File: src/rtl/con_loader_pkg.sv
// rtl/con_loader_pkg.sv - shared state encoding and frame constants for the console loader
package con_loader_pkg;

   typedef enum logic [2:0] {
      IDLE,
      LEN0,
      LEN1,
      DATA,
      WRITE,
      VERIFY,
      DONE
   } state_e;

   // Length header is a little-endian 16-bit word count; payload words are 4 bytes each.
   localparam int LEN_BYTES  = 2;
   localparam int WORD_BYTES = 4;

endpackage

File: src/rtl/con_loader_if.sv
// rtl/con_loader_if.sv - byte stream input and console write/read port bundle
interface con_loader_if #(
   parameter int ADDR_W = 10,
   parameter int WORD_W = 32
) ();

   logic              in_valid;
   logic [7:0]        in_data;
   logic              in_ready;
   logic [3:0]        con_write;
   logic [ADDR_W-1:0] con_addr;
   logic [WORD_W-1:0] con_in;
   logic [WORD_W-1:0] con_out;

   // Loader side: consumes the byte stream and drives the core's console port.
   modport master (
      input  in_valid, in_data, con_out,
      output in_ready, con_write, con_addr, con_in
   );

   // Environment side: byte source plus the core memory.
   modport slave (
      output in_valid, in_data, con_out,
      input  in_ready, con_write, con_addr, con_in
   );

endinterface

File: src/rtl/con_readback_sum.sv
// rtl/con_readback_sum.sv - read-latency valid pipe and readback checksum accumulator
module con_readback_sum #(
   parameter int RD_LAT = 1,
   parameter int WORD_W = 32
) (
   input  logic              CLK,
   input  logic              nrst,
   input  logic              clr,
   input  logic              issue,
   input  logic [WORD_W-1:0] rdata,
   output logic [WORD_W-1:0] sum,
   output logic              last
);

   logic [RD_LAT-1:0] vld_q, vld_d;
   logic [RD_LAT:0]   chain;
   logic [WORD_W-1:0] sum_q, sum_d;

   assign chain = {vld_q, issue};

   // Sum already includes the word returning this cycle, so the caller can
   // compare it on the same cycle that last fires.
   assign sum  = sum_q + (vld_q[RD_LAT-1] ? rdata : '0);

   // Returns are contiguous, so the final one is where the pipe output drops behind it.
   assign last = chain[RD_LAT] & ~chain[RD_LAT-1];

   // Shift the issue strobe toward the data-valid tap and accumulate returns.
   always_comb begin
      vld_d = chain[RD_LAT-1:0];
      sum_d = sum;
      if (clr) begin
         vld_d = '0;
         sum_d = '0;
      end
   end

   // Pipe and accumulator registers.
   always_ff @(posedge CLK or negedge nrst) begin
      if (!nrst) begin
         vld_q <= '0;
         sum_q <= '0;
      end else begin
         vld_q <= vld_d;
         sum_q <= sum_d;
      end
   end

endmodule

File: src/rtl/con_loader.sv
// rtl/con_loader.sv - preloads core memory from a byte stream, verifies by readback checksum
module con_loader
   import con_loader_pkg::*;
#(
   parameter int ADDR_W = 10,
   parameter int WORD_W = 32,
   parameter int RD_LAT = 1
) (
   input  logic         CLK,
   input  logic         nrst,
   input  logic         start,
   con_loader_if.master bus,
   output logic         core_nrst,
   output logic         busy,
   output logic         done,
   output logic         verify_fail,
   output logic         ovf
);

   localparam int              CNT_W = LEN_BYTES * 8;
   localparam logic [CNT_W:0]  DEPTH = {{CNT_W{1'b0}}, 1'b1} << ADDR_W;
   localparam logic [CNT_W-1:0] ONE  = 1;
   localparam logic [CNT_W:0]  ONE_W = 1;

   state_e            state_q, state_d;
   logic [CNT_W-1:0]  len_q, len_d;
   logic [CNT_W-1:0]  cnt_q, cnt_d;
   logic [CNT_W:0]    iss_cnt_q, iss_cnt_d;
   logic [1:0]        byte_idx_q, byte_idx_d;
   logic [WORD_W-1:0] word_q, word_d;
   logic [WORD_W-1:0] sum_wr_q, sum_wr_d;
   logic              issue_q, issue_d;
   logic              ovf_q, ovf_d;
   logic              vf_q, vf_d;
   logic              done_q, done_d;
   logic              core_nrst_q, core_nrst_d;
   logic              busy_q, busy_d;
   logic              in_ready_q, in_ready_d;
   logic [3:0]        con_write_q, con_write_d;
   logic [ADDR_W-1:0] con_addr_q, con_addr_d;
   logic [WORD_W-1:0] con_in_q, con_in_d;

   logic              hs, last_word, in_range, enter_verify, rb_clr, rb_last;
   logic [CNT_W:0]    m_words;
   logic [WORD_W-1:0] word_asm, rb_sum;

   assign hs        = bus.in_valid & in_ready_q;
   assign last_word = (cnt_q == len_q - ONE);
   assign in_range  = ({1'b0, cnt_q} < DEPTH);
   assign m_words   = ({1'b0, len_q} < DEPTH) ? {1'b0, len_q} : DEPTH;

   con_readback_sum #(.RD_LAT(RD_LAT), .WORD_W(WORD_W)) u_rb (
      .CLK   (CLK),
      .nrst  (nrst),
      .clr   (rb_clr),
      .issue (issue_q),
      .rdata (bus.con_out),
      .sum   (rb_sum),
      .last  (rb_last)
   );

   // Next-state and next-output computation for the load/verify sequence.
   always_comb begin
      state_d      = state_q;
      len_d        = len_q;
      cnt_d        = cnt_q;
      iss_cnt_d    = iss_cnt_q;
      byte_idx_d   = byte_idx_q;
      word_d       = word_q;
      sum_wr_d     = sum_wr_q;
      issue_d      = issue_q;
      ovf_d        = ovf_q;
      vf_d         = vf_q;
      con_write_d  = 4'h0;
      con_addr_d   = con_addr_q;
      con_in_d     = con_in_q;
      enter_verify = 1'b0;
      rb_clr       = 1'b0;
      word_asm     = word_q;
      word_asm[8*byte_idx_q +: 8] = bus.in_data;

      case (state_q)
         IDLE, DONE: begin
            if (start) begin
               state_d    = LEN0;
               cnt_d      = '0;
               byte_idx_d = '0;
               sum_wr_d   = '0;
               ovf_d      = 1'b0;
               vf_d       = 1'b0;
               rb_clr     = 1'b1;
            end
         end
         LEN0: begin
            if (hs) begin
               len_d[7:0] = bus.in_data;
               state_d    = LEN1;
            end
         end
         LEN1: begin
            if (hs) begin
               len_d[15:8] = bus.in_data;
               state_d     = ({bus.in_data, len_q[7:0]} == '0) ? DONE : DATA;
            end
         end
         DATA: begin
            if (hs) begin
               word_d     = word_asm;
               byte_idx_d = byte_idx_q + 2'd1;
               if (byte_idx_q == 2'(WORD_BYTES - 1)) begin
                  if (in_range) begin
                     state_d     = WRITE;
                     con_write_d = 4'hF;
                     con_addr_d  = cnt_q[ADDR_W-1:0];
                     con_in_d    = word_asm;
                     sum_wr_d    = sum_wr_q + word_asm;
                  end else begin
                     // Beyond memory depth: drain the word but never write or sum it.
                     ovf_d        = 1'b1;
                     cnt_d        = cnt_q + ONE;
                     enter_verify = last_word;
                  end
               end
            end
         end
         WRITE: begin
            cnt_d        = cnt_q + ONE;
            enter_verify = last_word;
            if (!last_word) state_d = DATA;
         end
         VERIFY: begin
            if (issue_q) begin
               if (iss_cnt_q < m_words) begin
                  con_addr_d = iss_cnt_q[ADDR_W-1:0];
                  iss_cnt_d  = iss_cnt_q + ONE_W;
               end else begin
                  issue_d = 1'b0;
               end
            end
            if (rb_last) begin
               state_d = DONE;
               vf_d    = (sum_wr_q != rb_sum);
            end
         end
         default: state_d = IDLE;
      endcase

      if (enter_verify) begin
         state_d    = VERIFY;
         con_addr_d = '0;
         issue_d    = 1'b1;
         iss_cnt_d  = ONE_W;
      end

      in_ready_d  = (state_d == LEN0) || (state_d == LEN1) || (state_d == DATA);
      busy_d      = !((state_d == IDLE) || (state_d == DONE));
      done_d      = (state_d == DONE);
      core_nrst_d = (state_d == DONE);
   end

   // State and registered outputs; reset discards any partial word or pending write.
   always_ff @(posedge CLK or negedge nrst) begin
      if (!nrst) begin
         state_q     <= IDLE;
         len_q       <= '0;
         cnt_q       <= '0;
         iss_cnt_q   <= '0;
         byte_idx_q  <= '0;
         word_q      <= '0;
         sum_wr_q    <= '0;
         issue_q     <= 1'b0;
         ovf_q       <= 1'b0;
         vf_q        <= 1'b0;
         done_q      <= 1'b0;
         core_nrst_q <= 1'b0;
         busy_q      <= 1'b0;
         in_ready_q  <= 1'b0;
         con_write_q <= 4'h0;
         con_addr_q  <= '0;
         con_in_q    <= '0;
      end else begin
         state_q     <= state_d;
         len_q       <= len_d;
         cnt_q       <= cnt_d;
         iss_cnt_q   <= iss_cnt_d;
         byte_idx_q  <= byte_idx_d;
         word_q      <= word_d;
         sum_wr_q    <= sum_wr_d;
         issue_q     <= issue_d;
         ovf_q       <= ovf_d;
         vf_q        <= vf_d;
         done_q      <= done_d;
         core_nrst_q <= core_nrst_d;
         busy_q      <= busy_d;
         in_ready_q  <= in_ready_d;
         con_write_q <= con_write_d;
         con_addr_q  <= con_addr_d;
         con_in_q    <= con_in_d;
      end
   end

   assign bus.in_ready  = in_ready_q;
   assign bus.con_write = con_write_q;
   assign bus.con_addr  = con_addr_q;
   assign bus.con_in    = con_in_q;
   assign core_nrst     = core_nrst_q;
   assign busy          = busy_q;
   assign done          = done_q;
   assign verify_fail   = vf_q;
   assign ovf           = ovf_q;

endmodule
File: src/flat_wrapper.sv
// flat-port wrapper written by rule: the top's interface ports become plain ports
module con_loader_flat import con_loader_pkg::*;
#(
   parameter int ADDR_W = 10,
   parameter int WORD_W = 32,
   parameter int RD_LAT = 1
)
  (CLK, nrst, start, core_nrst, busy, done, verify_fail, ovf, bus_in_valid, bus_in_data, bus_con_out, bus_in_ready, bus_con_write, bus_con_addr, bus_con_in);
  con_loader_if #(.ADDR_W(ADDR_W), .WORD_W(WORD_W)) bus_i ();
  input  logic CLK;
  input  logic nrst;
  input  logic start;
  output logic core_nrst;
  output logic busy;
  output logic done;
  output logic verify_fail;
  output logic ovf;
  input wire logic [$bits(bus_i.in_valid)-1:0] bus_in_valid;
  input wire logic [$bits(bus_i.in_data)-1:0] bus_in_data;
  input wire logic [$bits(bus_i.con_out)-1:0] bus_con_out;
  output wire logic [$bits(bus_i.in_ready)-1:0] bus_in_ready;
  output wire logic [$bits(bus_i.con_write)-1:0] bus_con_write;
  output wire logic [$bits(bus_i.con_addr)-1:0] bus_con_addr;
  output wire logic [$bits(bus_i.con_in)-1:0] bus_con_in;
  assign bus_i.in_valid = bus_in_valid;
  assign bus_i.in_data = bus_in_data;
  assign bus_i.con_out = bus_con_out;
  assign bus_in_ready = bus_i.in_ready;
  assign bus_con_write = bus_i.con_write;
  assign bus_con_addr = bus_i.con_addr;
  assign bus_con_in = bus_i.con_in;
  con_loader #(.ADDR_W(ADDR_W), .WORD_W(WORD_W), .RD_LAT(RD_LAT)) u_core (.CLK(CLK), .nrst(nrst), .start(start), .bus(bus_i), .core_nrst(core_nrst), .busy(busy), .done(done), .verify_fail(verify_fail), .ovf(ovf));
endmodule
File: config.mk
export PLATFORM = asap7
export DESIGN_NAME = con_loader_flat
export DESIGN_NICKNAME = d
export VERILOG_FILES = /design/src/rtl/con_loader_pkg.sv /design/src/rtl/con_loader_if.sv /design/src/rtl/con_readback_sum.sv /design/src/rtl/con_loader.sv /design/src/flat_wrapper.sv
export SDC_FILE = /design/constraint.sdc
export NUM_CORES = 1
export LEC_CHECK = 0
export BUFFER_PORTS_ARGS = -buffer_cell BUFx3_ASAP7_75t_R
export CAP_MARGIN = 40
export CELL_PAD_IN_SITES_DETAIL_PLACEMENT = 2
export CELL_PAD_IN_SITES_GLOBAL_PLACEMENT = 2
export CORE_MARGIN = 1.2
export CORE_UTILIZATION = 45
export CORNER = TC
export DETAILED_ROUTE_END_ITERATION = 8
export GPL_ROUTABILITY_DRIVEN = 0
export PLACE_DENSITY = 0.9
export SETUP_SLACK_MARGIN = 10.0
export SKIP_LAST_GASP = 1
export SYNTH_ARGS = -nofsm -noshare
export SYNTH_HDL_FRONTEND = slang
export SYNTH_SLANG_ARGS = --single-unit
File: constraint.sdc
# times in ps, capacitances in fF
create_clock -name CLK -period 1030 [get_ports CLK]
set_input_delay 51.5 -clock CLK [delete_from_list [all_inputs] [get_ports CLK]]
set_output_delay 51.5 -clock CLK [all_outputs]
set_load 2 [all_outputs]
; Word-level counts from Yosys, hierarchy flattened
; Cells that the tools add are included.
[totals]
reg_bits = 203
latch_bits = 0
ram_bits = 0
mem_bits_ro = 0
input_bits = 44
out_inout_bits = 52
wordCells = 145
n_memories = 0
[op_classes]
add_sub_neg = 7
multipliers = 0
div_mod_pow = 0
n_lt_le_gt_ge = 3
n_eq_ne = 24
shift = 2
n_mux = 61
n_bitwise = 3
n_reduce_logical = 26
[op_table]
columns = op, n
row1 = 32-bit 2-to-1 mux, 6
row2 = 16-bit 2-to-1 mux, 5
row3 = 17-bit 2-to-1 mux, 4
row4 = 32-bit adder, 2
row5 = 32-bit one-hot mux with 2 select lines, 1
row6 = 10-bit 2-to-1 mux, 6
row7 = 16-bit one-hot mux with 3 select lines, 1
row8 = 5-bit negation with 34-bit output, 1
row9 = "8-bit by 34-bit variable shift with 32-bit output, first input constant", 1
row10 = 8-bit by 34-bit variable part select with 32-bit output, 1
row11 = 32-bit bitwise mux, 1
row12 = "16-bit by 11-bit < comparator with 1-bit output, second input constant", 2
row13 = 32-bit inequality test, 1
row14 = 3-bit 2-to-1 mux, 10
row15 = 10-bit one-hot mux with 2 select lines, 1
row16 = 3-bit one-hot mux with 6 select lines, 1
row17 = "17-bit by 1-bit adder with 17-bit output, second input constant", 1
row18 = 17-bit < comparator, 1
row19 = "16-bit by 1-bit adder with 16-bit output, second input constant", 1
row20 = 16-bit equality test, 1
row21 = 16-bit logical NOT, 1
row22 = 4-bit 2-to-1 mux, 4
row23 = "16-bit by 1-bit subtractor with 16-bit output, second input constant", 1
row24 = 1-bit 2-to-1 mux, 15
row25 = other kinds (24), 57

; Logic depth before layout (Yosys ltp)
; Gate-level depths: netlist (run 1).
[depth]
word_depth = 10
depth_mapped = 19
ltp_nobuf = 16

; Modules after synthesis
; Synthesis (run 1) repeated with hierarchy kept, for this count alone.
[hier_totals]
hier_cells = 2021
hier_area_um2 = 259.174
[by_module_without_submodules]
columns = module, n_inst, cells_per_inst, area_each_um2
row1 = con_loader, 1, 1375, 181.084
row2 = con_readback_sum, 1, 646, 78.090

; Worst setup path after synthesis (run 1)
; No wires, ideal clock.
[synth_timing]
path_type = register to register
from = register u_core.byte_idx_q[1]
to = register u_core.sum_wr_q[27]
arrival_ps = 571.8
slack_ps = 429.9
path_stages_with_launch = 20
path_buffers = 3
path_cell_list = DFFASRHQNx1 -> BUFx3 -> BUFx3 -> BUFx2 -> AND2x2 -> NOR2x1 -> AO21x1 -> AND2x2 -> FAx1 -> INVx1 -> FAx1 -> AO221x1 -> AO211x2 -> AO211x2 -> AO21x1 -> AOI211x1 -> OA21x2 -> OA21x2 -> OR4x1 -> OAI21x1
[synth_via]
elab_chain_cells = 8
word_cells_on_any_way = 12
[synth_rtl]
columns = item, line
row1 = "start, declared", con_loader.sv:29  ; logic [1:0] byte_idx_q, byte_idx_d;
row2 = "start signal, assigned", con_loader.sv:186  ; byte_idx_q <= byte_idx_d;
row3 = 5-bit negation with 34-bit output, con_loader.sv:80  ; word_asm[8*byte_idx_q +: 8] = bus.in_data;
row4 = 8-bit by 34-bit variable part select with 32-bit output or 8-bit by 34-bit variable shift with 32-bit output (tied branches), con_loader.sv:80
row5 = 32-bit bitwise mux, con_loader.sv:80
row6 = 32-bit adder, con_loader.sv:116  ; sum_wr_d = sum_wr_q + word_asm;
row7 = 32-bit 2-to-1 mux, con_loader.sv:111  ; if (in_range) begin
row8 = 32-bit 2-to-1 mux, con_loader.sv:110  ; if (byte_idx_q == 2'(WORD_BYTES - 1)) begin
row9 = 32-bit 2-to-1 mux, con_loader.sv:107  ; if (hs) begin
row10 = 32-bit one-hot mux with 2 select lines, con_loader.sv:82  ; case (state_q)
row11 = "end signal, assigned", con_loader.sv:188  ; sum_wr_q <= sum_wr_d;
row12 = "end, declared", con_loader.sv:31  ; logic [WORD_W-1:0] sum_wr_q, sum_wr_d;
; Several ways; a longest one is shown, not always the timed one. The select of a mux whose other input is x is not followed.
; A chain may end at the register's enable or synchronous reset.

; Worst setup path in the final report (run 1)
[layout_timing]
from = register u_core.u_rb.vld_q
to = register u_core.vf_q (netlist: u_core.verify_fail)
[layout_via]
elab_chain_cells = 5
word_cells_on_any_way = 8
[layout_rtl]
columns = item, line
row1 = "start, declared", con_readback_sum.sv:15  ; logic [RD_LAT-1:0] vld_q, vld_d;
row2 = "start signal, assigned", con_readback_sum.sv:44  ; vld_q <= vld_d;
row3 = 32-bit 2-to-1 mux, con_readback_sum.sv:23  ; assign sum = sum_q + (vld_q[RD_LAT-1] ? rdata : '0);
row4 = 32-bit adder, con_readback_sum.sv:23
row5 = 32-bit inequality test, con_loader.sv:142  ; vf_d = (sum_wr_q != rb_sum);
row6 = 1-bit 2-to-1 mux, con_loader.sv:140  ; if (rb_last) begin
row7 = 1-bit one-hot mux with 2 select lines, con_loader.sv:82
row8 = "end signal, assigned", con_loader.sv:191  ; vf_q <= vf_d;
row9 = "end, declared", con_loader.sv:34  ; logic vf_q, vf_d;
; Several ways; a longest one is shown, not always the timed one. The select of a mux whose other input is x is not followed.

==> results of run 1 <==
## power by group through the flow
stage | Clock (mW) | Combinational, mW | Sequential, mW
6_report | 0.234 | 0.585 | 0.246
5_1_grt | 0.243 | 0.607 | 0.249
4_1_cts | 0.236 | 0.581 | 0.246
3_5_place_dp | 0 | 0.576 | 0.250
3_3_place_gp | 0 | 0.567 | 0.249
2_1_floorplan | 0 | 0.543 | 0.220
## how the worst max path moves through the flow
stage                               startpoint                  end  slack (ps)  depth (start not counted)
after floorplan           u_core.byte_idx_q[1]  u_core.sum_wr_q[27]         430                         19
after global placement       u_core.u_rb.vld_q   u_core.verify_fail         311                         12
after detailed placement     u_core.u_rb.vld_q   u_core.verify_fail         302                         12
after CTS                    u_core.u_rb.vld_q   u_core.verify_fail         292                         12
after global routing         u_core.u_rb.vld_q   u_core.verify_fail         273                         12
final                        u_core.u_rb.vld_q   u_core.verify_fail         296                         12
## state kept, by name (all words and copies together), names as in the netlist
name and count:
u_core.sum_wr_q 32, u_core.bus.con_addr 10, u_core.bus.in_ready 1, u_core.byte_idx_q 2, u_core.issue_q 1, u_core.iss_cnt_q 17
u_core.bus.con_in 32, u_core.u_rb.sum_q 32, u_core.bus.con_write 1, u_core.verify_fail 1, u_core.u_rb.vld_q 1, u_core.done 1
u_core.cnt_q 16, u_core.busy 1, u_core.ovf 1, u_core.word_q 32, u_core.state_q 3, u_core.len_q 16
## area by class of cell
class | instances | area (µm²) | area share
sequential | 200 | 75.82 | 0.2583
inverter | 212 | 9.317 | 0.03175
clock inverter | 13 | 2.916 | 0.009936
timing repair buffer | 118 | 10.37 | 0.03532
tap | 180 | 5.249 | 0.01788
multi-input combinational | 1598 | 175.5 | 0.5979
tie | 200 | 8.748 | 0.02981
clock buffer | 19 | 5.584 | 0.01903
## tightest hold or removal path: cells and delay by family
kind | cells | cell delay (ps)
buffers and inverters | 2 | 36
AOI/OAI and AO/OA | 1 | 24
## per-stage QoR
stage               std cells  setup WS (ps)  total power, mW  hold WS, ps
floorplan                2344          429.9           0.7638        30.34
finish                   2540          295.9            1.065        10.97
global route             2540          272.9            1.099        6.770
detailed placement       2497          301.6           0.8260        58.73
CTS                      2540          291.6            1.063        7.567
global placement         2497          310.9           0.8162        57.38
## placed cells by master (no fill, tap or decap), types with 21 or more instances in the layout
| cell type | n |
|---|---|
| INVx1 | 209 |
| DFFASRHQNx1 | 200 |
| TIEHIx1 | 200 |
| AO21x1 | 189 |
| NAND2x1 | 170 |
| AND2x2 | 157 |
| XNOR2x2 | 139 |
| OA21x2 | 132 |
| BUFx3 | 104 |
| AND3x1 | 100 |
| NOR2x1 | 91 |
| OR3x1 | 63 |
| OR2x2 | 61 |
| OA211x2 | 59 |
| OAI21x1 | 55 |
| AOI21x1 | 42 |
| OR4x1 | 37 |
| AND4x1 | 36 |
| MAJx2 | 31 |
| NAND3x1 | 26 |
| XOR2x2 | 24 |
| AO211x2 | 23 |
| OR5x1 | 22 |
| AO22x1 | 21 |
## kinds of logic after synthesis
family	Yosys count	synth area share
simple gates	780	0.2685
compound gates	617	0.2632
buf+inv	346	0.07177
flops	200	0.2800
xor+xnor	168	0.09977
fa+ha+maj	33	0.01653
other cells	1	0.0001615
## metal layers
layer  vias to the layer above  global-route usage  routed length (µm)
M2                       12280              0.2994                3049
M7                           -                   0                   0
M3                        1094              0.2428                3603
M6                           0                   0                   1
M1                        7627                   -                   -
M5                           2             0.02084                 135
M4                          95             0.02383                 613
## what timing repair did
action                    in CTS  in global routing
hold buffers                  11                  0
setup buffers                  0                  0
hold endpoints to repair      82                  0
==> summary.txt, run 1 <==
Global route
  – Vias in the first global route: 19.78k
  – Global-route wire length before repair: 11230 µm
  – Largest net degree at the start of global routing: 135
  – Grt total ovfl: 0
  – Total GRT Usage: 0.1205

Timing
  – Max_slew headroom: 0.1995
  – Period Utilization, post-route: 0.7127
  – Clk_skew: 11.19 ps
  – Worst-Margin Slew: 256.2 ps
  – Fin crit period: 734.1 ps
  – Final Max Slew Viols: 0
  – RSZ-0062 raised after global routing: no
  – Final hold violations: 0
  – Max frequency: 1362 MHz
  – Total negative setup slack: 0 ps
  – Final setup fails: 0

Floorplanning
  – FP Rows: 90
  – Initial Util: 0.4555
  – Core ar.: 594.4 µm²
  – Die width: 26.93 µm
  – Full die area: 725.2 µm²
  – Die Ht: 26.93 µm
  – I/O pins: 96

Flow run
  – Maximum capacitance violations: 0

Worst setup path
  – CP Class: reg2reg
  – Worst Setup End Kind: flip-flop
  – CP Cell Sequence: INVx2, BUFx3, AO21x1, AND5x1, OA21x2, OA211x2, OR4x1, OR5x1, OR5x1, OR5x1, OR5x1, OA21x2
  – Slowest CP cell: DFFASRHQNx1
  – Worst path top cell family by delay: simple AND/OR/NAND/NOR gates
  – Slack of the worst reg-to-reg path: 296 ps
  – Reg2reg start: u_core.u_rb.vld_q
  – Crit-path most repeated cell: OR5x1
  – CP arrival: 807 ps
  – Max incr delay on CP: 153 ps
  – Critical R2R Capture: u_core.verify_fail
  – CP Max Fanout: 59
  – Startpoint class of the critical path: flip-flop
  – Reg2reg path depth: 12
  – Worst Path Required: 1102 ps
  – WP buf/inv: 2

CTS
  – Post-CTS sizing: 0
  – Clk sink count: 200
  – Clock latency at the later pin of the worst-skew pair: 88 ps
  – Number of H-tree levels: 4
  – CTS max path bufs: 2
  – Worst-path clk slew: 16 ps
  – Root Buffer: BUFx8
  – CTS buffer count: 17
  – CTS tree: built

Power
  – Internal power: 638.8 µW
  – PD cells: 3630 mW/mm²
  – Flop pwr share: 0.231
  – Clock power share: 0.219
  – Switching part of the total power: 0.4001
  – Max VDD drop: 1.430 mV
  – Net Sw Power: 426.2 µW
  – LEAKAGE: 255.8 nW
  – Comb power frac: 0.549

Route
  – DR DRC count: 0
  – Routed Antenna Nets: 0
  – Pre-antenna DRT Iters: 4
  – Drt wl/cell: 2.914 µm
  – 1st-iter DRT viols: 466
  – Final wirelength: 7402 µm
  – Vias: 21.10k
  – Vias per inst: 8.307

Placement
  – Dpl hpwl: 5616 µm
  – Port Buffers: 95
  – Placed Area: 284.2 µm²

Logic synthesis
  – Primary FF master, synth: DFFASRHQNx1
  – Fraction of registers with async set/reset: 1.000
  – Area of the mapped netlist: 270.8 µm²
  – Yosys warnings: 1
  – Post-synth top area cell: DFFASRHQNx1
  – Synthesized flop and latch total: 200
  – Post-synth cell types: 48
  – Cells after synthesis: 2145
  – Synth top cells by count: 210 x INVx1, 200 x DFFASRHQNx1, 189 x AO21x1
  – Mapped Avg Cell Area: 0.1262 µm²
  – Cells taking the most area after synthesis: DFFASRHQNx1 28%, XNOR2x2 8.2%, AO21x1 6.1%
  – Most frequent cell after synthesis: INVx1
  – Area share of the largest cell type after synthesis: 0.2800
  – Sequential share of the synthesized area: 0.2800

Min path
  – HP Class: in2reg
  – WHS Endpoint: u_core.len_q[2]
  – Min-Delay Path Depth: 3
  – Min-delay src: bus_in_data[2]

Final layout
  – Design Area, Final: 293.5 µm²
  – Number of diodes: 0
  – Area grow syn2layout: 8.384%
  – Ratio of cells with drive above 1 in the final layout: 0.3428
  – Fin util: 0.4937
  – Nets: 2393
  – Layout fillers: 3952

Run status
  – Status: completed
(Power assumes the default switching activity.)
==> inputs of run 2 (changes only) <==
--- a/config.mk
+++ b/config.mk
@@ -10,11 +10,11 @@
 export CELL_PAD_IN_SITES_DETAIL_PLACEMENT = 2
 export CELL_PAD_IN_SITES_GLOBAL_PLACEMENT = 2
 export CORE_MARGIN = 1.2
-export CORE_UTILIZATION = 45
+export CORE_UTILIZATION = 42
 export CORNER = TC
 export DETAILED_ROUTE_END_ITERATION = 8
 export GPL_ROUTABILITY_DRIVEN = 0
-export PLACE_DENSITY = 0.9
+export PLACE_DENSITY = 0.85
 export SETUP_SLACK_MARGIN = 10.0
 export SKIP_LAST_GASP = 1
 export SYNTH_ARGS = -nofsm -noshare
==> constraint.sdc (replaced) <==
# times in ps, capacitances in fF
create_clock -name CLK -period 710 [get_ports CLK]
set_input_delay 35.5 -clock CLK [delete_from_list [all_inputs] [get_ports CLK]]
set_output_delay 35.5 -clock CLK [all_outputs]
set_load 2 [all_outputs]
==> run 2 against run 1 <==
Effect of this change:
- non-clock buffer count up 12
- die area rose by 6.5%
- power grew 45%
- core utilization shrank 2.8 points
- sequential cell count unchanged
- critical path type unchanged
- highest routed layer is now M5
==> summary.txt, run 2 (synthesis gave the netlist of run 1 again) <==
Worst setup path
  – CP Class: reg2reg
  – Reg2reg start: u_core.len_q[3]
  – Startpoint class of the critical path: flip-flop
  – CP Cell Sequence: AND5x2, AND4x2, AND2x2, XNOR2x2, OR5x1, OR4x1, OR2x2, OA31x2, OR5x1, NAND2x1, AND3x2
  – Worst Setup End Kind: flip-flop
  – Worst Path Required: 773 ps (-329 ps)
  – WP buf/inv: 0 (-2)
  – Crit-path most repeated cell: OR5x1
  – CP Max Fanout: 24 (-59%)
  – Worst path top cell family by delay: simple AND/OR/NAND/NOR gates
  – Slowest CP cell: DFFASRHQNx1
  – Crit path from: u_core.len_q[3]
  – CP arrival: 648 ps (-158 ps)
  – Max incr delay on CP: 81 ps (-72 ps)

Power
  – LEAKAGE: 257.9 nW (+0.81%)
  – Internal power: 927.8 µW (+45%)
  – Max VDD drop: 2.109 mV (+47%)
  – Clock power share: 0.222 (+0.003)
  – Comb power frac: 0.547 (-0.002)
  – Switching part of the total power: 0.3995 (-0.0005849)
  – PD cells: 5220 mW/mm² (+44%)
  – Flop pwr share: 0.231 (about the same)
  – Net Sw Power: 617.4 µW (+45%)

Final layout
  – Ratio of cells with drive above 1 in the final layout: 0.3461 (+0.003325)
  – Commonest non-fill, non-tap cells in the layout: 209 x INVx1, 200 x DFFASRHQNx1, 200 x TIEHIx1
  – Area grow syn2layout: 9.331%
  – Nets: 2405 (+0.50%)
  – Design Area, Final: 296.0 µm² (+0.87%)
  – Layout fillers: 4203 (+6.4%)
  – Commonest non-fill, non-tap cell in the layout: INVx1
  – Number of diodes: 0 (unchanged)
  – Finished Layout Cells: 2605 (+2.6%)

Placement
  – Dpl cells: 2553 (+2.2%)
  – Placed Area: 286.2 µm² (+0.70%)
  – Dpl hpwl: 5587 µm (-0.51%)
  – Port Buffers: 95 (unchanged)

CTS
  – CTS buffer count: 17 (unchanged)
  – Post-CTS sizing: 0 (unchanged)
  – Worst-path clk slew: 16 ps (about the same)
  – Clock latency at the later pin of the worst-skew pair: 91 ps (+4 ps)
  – CTS tree: built
  – Root Buffer: BUFx8
  – Number of H-tree levels: 4 (unchanged)
  – Setup Fix Bufs, Post-CTS: 0 (unchanged)
  – CTS max path bufs: 2 (unchanged)
  – Clk sink count: 200 (unchanged)

Global route
  – Total GRT Usage: 0.1122 (-0.008313)
  – Grt total ovfl: 0 (unchanged)
  – Largest net degree at the start of global routing: 85 (-37%)
  – Global-route wire length before repair: 11040 µm (-1.7%)
  – Vias in the first global route: 19.70k (-0.40%)

Route
  – Vias per inst: 8.044 (-3.2%)
  – Vias: 20.96k (-0.69%)
  – Pre-antenna DRT Iters: 4 (unchanged)
  – DR DRC count: 0 (unchanged)
  – Routed Antenna Nets: 0 (unchanged)
  – Drt wl/cell: 2.779 µm (-4.7%)
  – Final wirelength: 7238 µm (-2.2%)
  – 1st-iter DRT viols: 467 (+0.21%)

Floorplanning
  – Die width: 27.79 µm (+3.2%)
  – Initial Util: 0.4258 (-0.02973)
  – Full die area: 772.3 µm² (+6.5%)
  – Die Ht: 27.79 µm (+3.2%)
  – FP Rows: 93 (+3.3%)
  – Core ar.: 635.9 µm² (+7.0%)
  – I/O pins: 96 (unchanged)

Timing
  – Total negative setup slack: 0 ps (unchanged)
  – Max frequency: 1709 MHz (+25%)
  – Worst-Margin Slew: 262.6 ps (+6.412 ps)
  – Clk_skew: 16.28 ps (+5.087 ps)
  – Final setup fails: 0 (unchanged)
  – Final hold violations: 0 (unchanged)
  – Fin crit period: 585.2 ps (-148.9 ps)
  – Period Utilization, post-route: 0.8242 (+0.1115)
  – RSZ-0062 raised after global routing: no
  – Fin Hold WS: 10.98 ps (+0.01590 ps)
  – Max_slew headroom: 0.1795 (-0.02004)
  – Final Max Slew Viols: 0 (unchanged)

Run status
  – Status: completed

Flow run
  – Maximum capacitance violations: 0 (unchanged)

Min path
  – HP Class: in2reg
  – Min-delay src: bus_in_data[2]
-- run 2: cell count changes in the layout (fill, tap and decap cells not counted), moves of 2 or more --
cell,change
BUFx2,+8
BUFx6f,+5
INVx5,+3
BUFx10,-2
CKINVDCx10,+2
INVx8,+2
-- run 2: tightest hold or removal path, cell delays in order --
cell and delay [ps]:
BUFx2 15, BUFx3 19, BUFx2 20, OA21x2 23
-- run 2: power by group through the flow --
stage                     logic, mW  registers, mW  clock network [mW]
after floorplan               0.788          0.320                   0
after global placement        0.821          0.360                   0
after detailed placement      0.833          0.363                   0
after CTS                     0.840          0.356               0.347
after global routing          0.878          0.360               0.358
final                         0.846          0.356               0.343
-- run 2: metrics by stage --
stage	setup slack (ps)	utilization	total power [mW]
global route	107.4	0.4655	1.597
floorplan	109.9	-	1.108
detailed placement	136.3	0.4500	1.196
CTS	128.0	0.4654	1.544
global placement	144.3	0.4500	1.181
finish	124.8	0.4655	1.545
-- run 2: path summary, 6_finish.rpt --
check / slack [ps] / endpoint / cells past startpoint
min: 11 / u_core.len_q[2] / 4
min reg2reg: 57 / u_core.issue_q / 1
max in group asynchronous: 594 / u_core.word_q[18] / 5
max reg2reg: 125 / u_core.iss_cnt_q[4] / 11
min in group asynchronous: 16 / u_core.u_rb.sum_q[21] / 5
max: 125 / u_core.iss_cnt_q[4] / 11
-- run 2: cell type report --
class / count / area, µm² / area share
Multi-Input combinational cell: 1598 / 175.5 / 0.5928
Sequential cell: 200 / 75.82 / 0.2561
Timing Repair Buffer: 130 / 11.46 / 0.03871
Inverter: 212 / 9.317 / 0.03147
Tie cell: 200 / 8.748 / 0.02955
Tap cell: 233 / 6.794 / 0.02295
Clock buffer: 18 / 5.482 / 0.01852
Clock inverter: 14 / 2.945 / 0.009948
-- run 2: metal layers --
metal	wire length [µm]	track usage	vias up
M1	-	-	7653
M2	3132	0.2902	12220
M3	3460	0.2200	987
M4	532	0.01887	91
M5	112	0.01800	0
M6	0	0	0
M7	0	0	-
-- run 2: what timing repair did --
item                       4_1_cts  5_1_grt
hold endpoints to repair        55        4
setup endpoints to repair        0        0
hold buffers                    19        1
==> inputs of run 3 (changes only) <==
==> constraint.sdc (replaced) <==
# times in ps, capacitances in fF
create_clock -name CLK -period 565 [get_ports CLK]
set_input_delay 28.25 -clock CLK [delete_from_list [all_inputs] [get_ports CLK]]
set_output_delay 28.25 -clock CLK [all_outputs]
set_load 2 [all_outputs]
==> run 3 against run 2 <==
Effect of this change:
- the run now ends with max-slew violations unresolved
- count of clock-buffer cells in the layout stayed put
- non-clock buffer count is 29 higher
- sequential power is 26% higher
- combinational power is 25% higher
- cell area is 1.0% higher
- hold slack worse by 6.4 ps
- first-iteration DRC count is 7.5% higher
- power is 26% higher
- critical path type unchanged
- highest routed layer unchanged
==> summary.txt, run 3 (synthesis gave the netlist of run 1 again) <==
Run status
  – Status: finished with violations
  – Failing checks: max-slew violations

Floorplanning
  – I/O pins: 96 (unchanged)
  – FP Rows: 93 (unchanged)
  – Die Ht: 27.79 µm (unchanged)
  – Initial Util: 0.4258 (unchanged)
  – Core ar.: 635.9 µm² (unchanged)
  – Die width: 27.79 µm (unchanged)
  – Full die area: 772.3 µm² (unchanged)

Worst setup path
  – Worst Path Required: 636 ps (-137 ps)
  – CP Cell Sequence: BUFx4, INVx1, BUFx3, OR3x1, AO21x1, AND2x2, OR5x1, OA211x2, AO211x2, AO21x1, AND3x1, OA211x2, AO221x1
  – CP arrival: 620 ps (-28 ps)
  – Worst Setup End Kind: flip-flop
  – Slowest CP cell: DFFASRHQNx1
  – Max incr delay on CP: 63 ps (-18 ps)
  – CP Class: reg2reg
  – Reg2reg path depth: 13 (+2)
  – Reg2reg start: u_core.byte_idx_q[1]
  – CP Max Fanout: 36 (+50%)
  – Crit path from: u_core.byte_idx_q[1]
  – Startpoint class of the critical path: flip-flop

Route
  – M2 WL: 3113 µm (-0.61%)
  – Vias per inst: 8.039 (about the same)
  – Final wirelength: 7429 µm (+2.6%)
  – M4 routed WL: 599 µm (+13%)
  – Routed Antenna Nets: 0 (unchanged)
  – Drt wl/cell: 2.820 µm (+1.5%)
  – M3 wire len: 3602 µm (+4.1%)
  – Vias: 21.18k (+1.1%)
  – DR DRC count: 0 (unchanged)
  – 1st-iter DRT viols: 502 (+7.5%)
  – Pre-antenna DRT Iters: 4 (unchanged)

Power
  – Comb power frac: 0.548 (about the same)
  – Switching part of the total power: 0.3990 (-0.0005269)
  – Internal power: 1.166 mW (+26%)
  – PD cells: 6488 mW/mm² (+24%)
  – Clock power share: 0.221 (about the same)
  – Net Sw Power: 774.0 µW (+25%)
  – Final Power: 1.940 mW (+26%)
  – Max VDD drop: 2.470 mV (+17%)
  – LEAKAGE: 265.0 nW (+2.8%)
  – Flop pwr share: 0.231 (about the same)

Min path
  – Min-Delay Path Depth: 4 (unchanged)
  – Min-delay src: bus_in_data[2]
  – HP Class: in2reg

Timing
  – Period Utilization, post-route: 0.9717 (+0.1474)
  – Final setup fails: 0 (unchanged)
  – Fin crit period: 549.0 ps (-36.22 ps)
  – Max frequency: 1822 MHz (+6.6%)
  – Clk_skew: 18.28 ps (+2.002 ps)
  – Final Max Slew Viols: 5 (+5)
  – Final hold violations: 0 (unchanged)
  – RSZ-0062 raised after global routing: yes
  – Total negative setup slack: 0 ps (unchanged)
  – Worst-Margin Slew: 321.4 ps (+58.79 ps)
  – Max_slew headroom: -0.004261 (-0.1837)

Final layout
  – Commonest non-fill, non-tap cells in the layout: 209 x INVx1, 200 x DFFASRHQNx1, 200 x TIEHIx1
  – Layout fillers: 4255 (+1.2%)
  – Fin util: 0.4702 (+0.004655)
  – Ratio of cells with drive above 1 in the final layout: 0.3549 (+0.008731)
  – Area grow syn2layout: 10.42%
  – Nets: 2434 (+1.2%)
  – Finished Layout Cells: 2634 (+1.1%)
  – Number of diodes: 0 (unchanged)
  – Commonest non-fill, non-tap cell in the layout: INVx1

CTS
  – Worst-path clk slew: 17 ps (+2 ps)
  – Clock latency at the later pin of the worst-skew pair: 93 ps (+2 ps)
  – Number of H-tree levels: 4 (unchanged)
  – Root Buffer: BUFx8
  – CTS max path bufs: 2 (unchanged)
  – Clk sink count: 200 (unchanged)
  – CTS tree: built
  – CTS buffer count: 17 (unchanged)

Placement
  – Dpl hpwl: 5719 µm (+2.4%)
  – Port Buffers: 95 (unchanged)
  – Dpl cells: 2577 (+0.94%)

Global route
  – Vias in the first global route: 19.86k (+0.79%)
  – Global-route wire length before repair: 11200 µm (+1.4%)
  – Total GRT Usage: 0.1144 (+0.002156)
  – Largest net degree at the start of global routing: 91 (+7.1%)
  – Grt total ovfl: 0 (unchanged)

Flow run
  – Maximum capacitance violations: 0 (unchanged)
==> run 3: per-layer routing <==
| layer | share of wire | up-vias | GRT usage |
|---|---|---|---|
| M1 | - | 7708 | - |
| M2 | 0.42 | 12310 | 0.2855 |
| M3 | 0.48 | 1069 | 0.2299 |
| M4 | 0.081 | 91 | 0.02282 |
| M5 | 0.015 | 0 | 0.01852 |
| M6 | 0 | 0 | 0 |
| M7 | 0 | - | 0 |
==> run 3: worst paths after layout <==
kind	to	slack (ps)
hold reg to reg	u_core.issue_q	57
max in group asynchronous	u_core.u_rb.sum_q[17]	429
min in group asynchronous	u_core.bus.con_write[2]	12
setup reg to reg	u_core.sum_wr_q[24]	16
setup / recovery	u_core.sum_wr_q[24]	16
hold / removal	u_core.len_q[2]	5
==> run 3: power groups by stage <==
stage	clock network (mW)	registers, mW	logic (mW)
3_3_place_gp	0	0.452	1.03
5_1_grt	0.448	0.452	1.10
4_1_cts	0.435	0.448	1.06
2_1_floorplan	0	0.402	0.991
6_report	0.429	0.448	1.06
3_5_place_dp	0	0.455	1.05
==> run 3: worst max-delay path, delay by kind of cell, from the launching register on <==
kind                   cells  cell delay, ps
flip-flops                 1              63
AO/OA/AOI/OAI              6             195
buffers and inverters      3             126
AND/OR/NAND/NOR            4             136
==> run 3: metrics by stage <==
step	hold WS (ps)	area [µm²]	setup slack [ps]
2_1_floorplan	7.087	280.1	8.988
3_3_place_gp	52.15	288.5	32.15
3_5_place_dp	51.39	288.5	24.50
4_1_cts	0.5965	298.4	18.75
5_1_grt	0.9065	299.0	6.618
6_report	4.596	299.0	16.01
==> run 3: repair_timing <==
action / in CTS / in global routing
hold endpoints to repair: 75 / 4
setup endpoints to repair: 0 / 9
hold buffers: 20 / 1
setup buffers: 0 / 3
==> run 3: layout make-up <==
| class | count | area [µm²] | share of cell area |
|---|---|---|---|
| clock inverters | 14 | 2.785 | 0.009313 |
| clock buffers | 18 | 5.482 | 0.01833 |
| flip-flops and latches | 200 | 75.82 | 0.2536 |
| multi-input cells | 1598 | 175.6 | 0.5874 |
| tie cells | 200 | 8.748 | 0.02926 |
| well taps | 233 | 6.794 | 0.02272 |
| repair buffers | 159 | 14.42 | 0.04822 |
| inverters | 212 | 9.331 | 0.03121 |
